$ cat src/rtl/mem_pkg.sv
// ============================================================================
// mem_pkg : shared types and default parameters for the memory responder
// Rev 1.0 : initial release
// ============================================================================
`default_nettype none

package mem_pkg;

    typedef enum logic [1:0] {
        IDLE = 2'd0,
        WAIT = 2'd1,
        RESP = 2'd2
    } mem_state_t;

    localparam int DEF_DEPTH   = 64;
    localparam int DEF_AW      = 6;
    localparam int DEF_LATENCY = 0;
    localparam int LAT_W       = 4;

endpackage

`default_nettype wire

$ cat src/rtl/mem_array.sv
// ============================================================================
// mem_array : DEPTH x 32 storage, byte-enable write, registered read, no reset
// Rev 1.0 : initial release
// ============================================================================
`default_nettype none

module mem_array #(
    parameter int DEPTH = 64,
    parameter int AW    = 6
) (
    input  logic          clk,
    input  logic          wr_en,
    input  logic [AW-1:0] wr_addr,
    input  logic [31:0]   wr_data,
    input  logic [3:0]    wr_strb,
    input  logic          rd_en,
    input  logic [AW-1:0] rd_addr,
    output logic [31:0]   rd_data
);

    logic [31:0] mem [DEPTH];
    logic [31:0] rd_data_q;
    logic [31:0] rd_data_d;

    always_ff @(posedge clk) begin
        if (wr_en) begin
            for (int i = 0; i < 4; i++) begin
                if (wr_strb[i]) begin
                    mem[wr_addr][8*i +: 8] <= wr_data[8*i +: 8];
                end
            end
        end
    end

    always_comb begin
        rd_data_d = rd_data_q;
        if (rd_en) begin
            rd_data_d = mem[rd_addr];
        end
    end

    always_ff @(posedge clk) begin
        rd_data_q <= rd_data_d;
    end

    assign rd_data = rd_data_q;

endmodule

`default_nettype wire

$ cat src/rtl/mem_responder.sv
// ============================================================================
// mem_responder : valid/ready memory responder with configurable wait states
// Rev 1.0 : initial release
// ============================================================================
`default_nettype none

module mem_responder
    import mem_pkg::*;
#(
    parameter int DEPTH   = DEF_DEPTH,
    parameter int AW      = DEF_AW,
    parameter int LATENCY = DEF_LATENCY
) (
    input  logic        clk,
    input  logic        rst_n,
    input  logic        req_valid,
    output logic        req_ready,
    input  logic        req_we,
    input  logic [31:0] req_addr,
    input  logic [31:0] req_wdata,
    input  logic [3:0]  req_wstrb,
    output logic        resp_valid,
    input  logic        resp_ready,
    output logic [31:0] resp_rdata,
    output logic        resp_err
);

    localparam logic [LAT_W-1:0] LAT_INIT =
        (LATENCY > 0) ? LAT_W'(LATENCY - 1) : '0;

    mem_state_t       state_q, state_d;
    logic [LAT_W-1:0] cnt_q, cnt_d;
    logic [AW-1:0]    addr_q, addr_d;
    logic             we_q, we_d;
    logic             err_q, err_d;

    logic             accept;
    logic             req_err;
    logic             rd_en;
    logic [AW-1:0]    rd_addr;
    logic [31:0]      arr_rdata;

    // Range check on the full address so out-of-range never aliases a real word.
    assign req_err   = (req_addr >= 32'(DEPTH));
    assign req_ready = rst_n & (state_q == IDLE);
    assign accept    = req_valid & req_ready;
    assign rd_addr   = (state_q == IDLE) ? req_addr[AW-1:0] : addr_q;

    always_comb begin
        state_d = state_q;
        cnt_d   = cnt_q;
        addr_d  = addr_q;
        we_d    = we_q;
        err_d   = err_q;
        rd_en   = 1'b0;
        case (state_q)
            IDLE: begin
                if (accept) begin
                    addr_d = req_addr[AW-1:0];
                    we_d   = req_we;
                    err_d  = req_err;
                    if (LATENCY > 0) begin
                        state_d = WAIT;
                        cnt_d   = LAT_INIT;
                    end else begin
                        state_d = RESP;
                        rd_en   = 1'b1;
                    end
                end
            end
            WAIT: begin
                if (cnt_q == '0) begin
                    state_d = RESP;
                    rd_en   = 1'b1;
                end else begin
                    cnt_d = cnt_q - 1'b1;
                end
            end
            RESP: begin
                if (resp_ready) begin
                    state_d = IDLE;
                end
            end
            default: state_d = IDLE;
        endcase
    end

    always_ff @(posedge clk or negedge rst_n) begin
        if (!rst_n) begin
            state_q <= IDLE;
            cnt_q   <= '0;
            addr_q  <= '0;
            we_q    <= 1'b0;
            err_q   <= 1'b0;
        end else begin
            state_q <= state_d;
            cnt_q   <= cnt_d;
            addr_q  <= addr_d;
            we_q    <= we_d;
            err_q   <= err_d;
        end
    end

    mem_array #(
        .DEPTH (DEPTH),
        .AW    (AW)
    ) u_array (
        .clk     (clk),
        .wr_en   (accept & req_we & ~req_err),
        .wr_addr (req_addr[AW-1:0]),
        .wr_data (req_wdata),
        .wr_strb (req_wstrb),
        .rd_en   (rd_en),
        .rd_addr (rd_addr),
        .rd_data (arr_rdata)
    );

    // Read data is only exposed for in-range reads while a response is up.
    assign resp_valid = (state_q == RESP);
    assign resp_err   = resp_valid & err_q;
    assign resp_rdata = (resp_valid && !we_q && !err_q) ? arr_rdata : 32'h0;

endmodule

`default_nettype wire
$ cat config.mk
export PLATFORM = ihp-sg13g2
export DESIGN_NAME = mem_responder
export DESIGN_NICKNAME = d
export VERILOG_FILES = /design/src/rtl/mem_pkg.sv /design/src/rtl/mem_array.sv /design/src/rtl/mem_responder.sv
export SDC_FILE = /design/constraint.sdc
export NUM_CORES = 2
export LEC_CHECK = 0
export BUFFER_PORTS_ARGS = -buffer_cell sg13g2_buf_2
export CAP_MARGIN = 30
export CORE_MARGIN = 20
export CORE_UTILIZATION = 55
export DETAILED_ROUTE_END_ITERATION = 8
export HOLD_SLACK_MARGIN = 0.15
export PLACE_DENSITY = 0.75
export SETUP_SLACK_MARGIN = 0.3
export SLEW_MARGIN = 20
export SYNTH_ARGS = -nofsm -noshare
export SYNTH_HDL_FRONTEND = slang
export SYNTH_HIERARCHICAL = 1
export SYNTH_SLANG_ARGS = --single-unit
$ cat constraint.sdc
create_clock -name clk -period 3.95 [get_ports clk]
set_input_delay 0.395 -clock clk [delete_from_list [all_inputs] [get_ports clk]]
set_output_delay 0.395 -clock clk [all_outputs]
set_load 0.005 [all_outputs]
==> impl_metrics.py <==
metrics = {
    "outcome": {
        "status": "complete, but fails checks",
        "failing_checks": "max-fanout violations",
    },
    "detailed_routing": {
        "initialDrtViolationCount": 3445,
        "wl_metal4_um": 17690,
        "detailroute.wirelength.metal3_um": 175100,
        "drt-total-wl_um": 387300,
        "detailedRoute.firstPassIterationCount": 5,
        "avgViaCountPerCell": 6.465,
        "remaining_drc_errors": 0,
        "num_vias": 58730,
        "highest-signal-layer": "Metal5",
        "wl_metal2_um": 193700,
        "detail-route-antenna-nets": 0,
        "post_drt_wl_per_cell_um": 42.64,
    },
    "sta": {
        "tightestPinTransition_ns": 0.9970,
        "report.final.setup_viol": 0,
        "maxSlewHeadroom_pct": 60.24,
        "fanout_violations": 1,
        "layout_worst_path_cycle_share_pct": 81.06,
        "number_of_failing_hold_endpoints_at_the_final_stage": 0,
        "whs_ns": 0.2894,
        "drv_slew": 0,
        "setup-tns-final_ns": 0,
        "final.min_clock_period_ns": 3.202,
        "fin_skew_ns": 0.01628,
        "rsz0062_at_grt": "no",
        "fmax_mhz": 312.3,
    },
    "synthesis": {
        "yosys_warnings": 4,
        "avgSynthCellArea_um2": 27.88,
        "synth_register_bits": 2089,
        "syn_area_um2": 183000,
        "synth_sequential_area_ratio_pct": 55.92,
        "dominantRegCellSynth": "sg13g2_dfrbpq_1",
        "syn_inst": 6563,
        "ys_types": 37,
    },
    "pwr": {
        "power.share.switching_pct": 16.22,
        "sequentialPowerShare_pct": 54.7,
        "cellPowerDensity_nw_per_um2": 251.3,
        "intPower_w": 0.04416,
        "p_leak_nw": 8958,
        "ir_worst_vdd_mv": 5.854,
        "p_switching_w": 0.008548,
        "power.share.combinational_pct": 7.4,
        "total_power_w": 0.05271,
        "clockPowerShare_pct": 37.9,
    },
    "placed_design": {
        "dp_cells": 8685,
        "port_buffers": 107,
        "place_hpwl_um": 287600,
        "gpl.final_weighted_congestion": 0.4977,
    },
    "critical_path": {
        "cp_data_required_time_ns": 4.28,
        "cp_max_fo": 8,
        "worst-r2r-cell-count": 10,
        "timing.critical_path.arrival_ns": 3.54,
        "critPathLaunch": "state_q[1]",
        "r2r_end": "u_array/mem[48][9]",
        "timing.critical_path.to_type": "flop",
        "regToRegStartpoint": "state_q[1]",
        "worst-r2r-setup-slack_ns": 0.75,
        "worst-setup-path-type": "flop to flop",
        "critPathCapture": "u_array/mem[48][9]",
        "crit_path_start_kind": "flop",
    },
    "layout": {
        "fin_nets": 9138,
        "utilization_pct": 63.74,
        "fin_cells": 9083,
        "n_antenna_cell": 0,
        "final_layout_size_suffix_gt1_share_pct": 7.729,
        "synthToLayoutAreaGrowth_pct": 14.61,
        "layout.filler_cells": 14320,
    },
    "flow_run": {
        "timing.max_cap.violations": 0,
    },
    "grt": {
        "initial_antenna_violation_count": 7,
        "grt.overflow.total": 0,
        "grt_start_max_net_pins": 17,
        "grt_pass1_vias": 62630,
        "grt_usage_pct": 12.75,
        "first_pass_grt_wire_length_um": 549200,
    },
    "floorplan": {
        "fp.coreArea_um2": 329000,
        "floorplan.initialDensity_pct": 55.61,
        "top_level_ports": 108,
        "die_w_um": 616.8,
        "dieHeight_um": 616.8,
        "die_area_um2": 380500,
        "floorplan.rows": 151,
        "tapCellCount": 0,
    },
    "cts": {
        "cts.repair.resized": 0,
        "tritoncts": "done",
        "clk_latency_ns": 0.46,
        "cts_sinks": 2089,
        "ctsLongestPathBuffers": 4,
        "h-tree-depth": 6,
        "clk_root_buffer_cell": "sg13g2_buf_16",
        "path_clk_slew_ns": 0.02,
        "cts_buffers": 343,
    },
    "hold_path": {
        "worstHoldStart": "req_wdata[15]",
        "worstHoldPathType": "input port to flop",
    },
}
## cells in the mapped netlist, types with 4 or more instances
library cell,number,share of area [%]
sg13g2_buf_8,189,2.4
sg13g2_buf_2,67,0.33
sg13g2_mux2_1,2171,22
sg13g2_nand2b_1,57,0.28
sg13g2_a221oi_1,17,0.13
sg13g2_nor3_1,64,0.32
sg13g2_a22oi_1,55,0.33
sg13g2_nand4_1,22,0.13
sg13g2_and2_1,60,0.30
sg13g2_a21oi_1,52,0.26
sg13g2_nor2_1,139,0.55
sg13g2_nor2b_2,5,0.035
sg13g2_buf_16,19,0.47
sg13g2_o21ai_1,83,0.41
sg13g2_nor2b_1,16,0.079
sg13g2_nand3b_1,6,0.042
sg13g2_buf_4,281,2.2
sg13g2_nor2_2,71,0.42
sg13g2_buf_1,268,1.1
sg13g2_nor4_1,18,0.11
sg13g2_a21o_1,4,0.028
sg13g2_dfrbpq_1,2089,56
sg13g2_nand2b_2,5,0.040
sg13g2_inv_1,14,0.042
sg13g2_or2_1,19,0.094
sg13g2_mux4_1,526,11
sg13g2_nor3_2,67,0.60
sg13g2_nand2_1,86,0.34
sg13g2_nand2_2,34,0.20
sg13g2_nand3_1,45,0.22
## worst max-delay path: stages (launching register included)
cell and delay, ns:
sg13g2_dfrbpq_1 0.21, sg13g2_buf_1 0.21, sg13g2_nand3b_1 0.15, sg13g2_buf_4 0.13, sg13g2_nor4_2 0.18, sg13g2_and3_1 0.47
sg13g2_nand2_1 0.54, sg13g2_buf_1 0.19, sg13g2_buf_1 0.19, sg13g2_nor2_1 0.51, sg13g2_mux2_1 0.28
## worst min-delay path by stage
| stage | endpoint | cells past startpoint |
|---|---|---|
| after floorplan | u_array/rd_data[26] | 2 |
| after global placement | u_array/rd_data[26] | 2 |
| after detailed placement | u_array/rd_data[26] | 2 |
| after CTS | u_array/mem[55][15] | 2 |
| after global routing | u_array/mem[3][15] | 2 |
| final | u_array/mem[55][15] | 2 |
## layout by cell type, fill, tap and decap left out, types with 71 or more instances in the layout
| cell | n |
|---|---|
| sg13g2_dfrbpq_1 | 2089 |
| sg13g2_o21ai_1 | 83 |
| sg13g2_nor2_2 | 71 |
| sg13g2_buf_16 | 362 |
| sg13g2_nand2_1 | 86 |
| sg13g2_nor2_1 | 139 |
| sg13g2_mux2_1 | 2171 |
| sg13g2_mux4_1 | 526 |
| sg13g2_buf_2 | 146 |
| sg13g2_buf_1 | 716 |
| sg13g2_tiehi | 2080 |
## stage by stage
| step | worst slack (ns) | instance area, µm² |
|---|---|---|
| finish | 0.7483 | 209700 |
| global route | 0.6142 | 209700 |
| CTS | 0.4190 | 209700 |
| detailed placement | 0.3735 | 192700 |
| global placement | 0.4065 | 192700 |
| floorplan | 2.183 | 198100 |
## final cells by class
cell class / count / area, µm² / share of cell area [%]
sequential: 2089 / 102300 / 48.80
inverter: 18 / 116.1 / 0.05537
clock buffer: 362 / 16420 / 7.829
clock inverter: 1 / 5.443 / 0.002595
multi-input combinational: 3631 / 68580 / 32.70
timing repair buffer: 902 / 7172 / 3.420
tie: 2080 / 15100 / 7.198
## cells by family after synthesis
logic type	count (synthesis)	synth area share (%)
AO/OA/AOI/OAI	211	1.158
buffers and inverters	842	6.595
flip-flops	2089	55.92
multiplexers	2697	32.48
other	1	0.003966
AND/OR/NAND/NOR	723	3.840
## flip-flops by register name, indices dropped and copies added (netlist names)
register	flops
u_array/mem	2048
u_array/rd_data	32
we_q	1
err_q	1
state_q	1
addr_q	6
## metal layers
metal	track usage [%]	vias up
Metal1	-	29030
Metal3	21.08	1530
Metal5	0.04148	-
Metal4	0.9298	63
Metal2	29.78	28100
## power by group through the flow
stage	combinational, W	sequential (W)	clock [W]
2_1_floorplan	0.00329	0.0290	0
3_3_place_gp	0.00379	0.0291	0
3_5_place_dp	0.00381	0.0291	0
4_1_cts	0.00384	0.0288	0.0199
5_1_grt	0.00408	0.0288	0.0207
6_report	0.00391	0.0288	0.0200
## what timing repair did
item                       CTS  global route
hold endpoints to repair   104             0
hold buffers                34             0
setup endpoints to repair    0           201
setup buffers                0             1
Power figures use the tool's default switching activity.
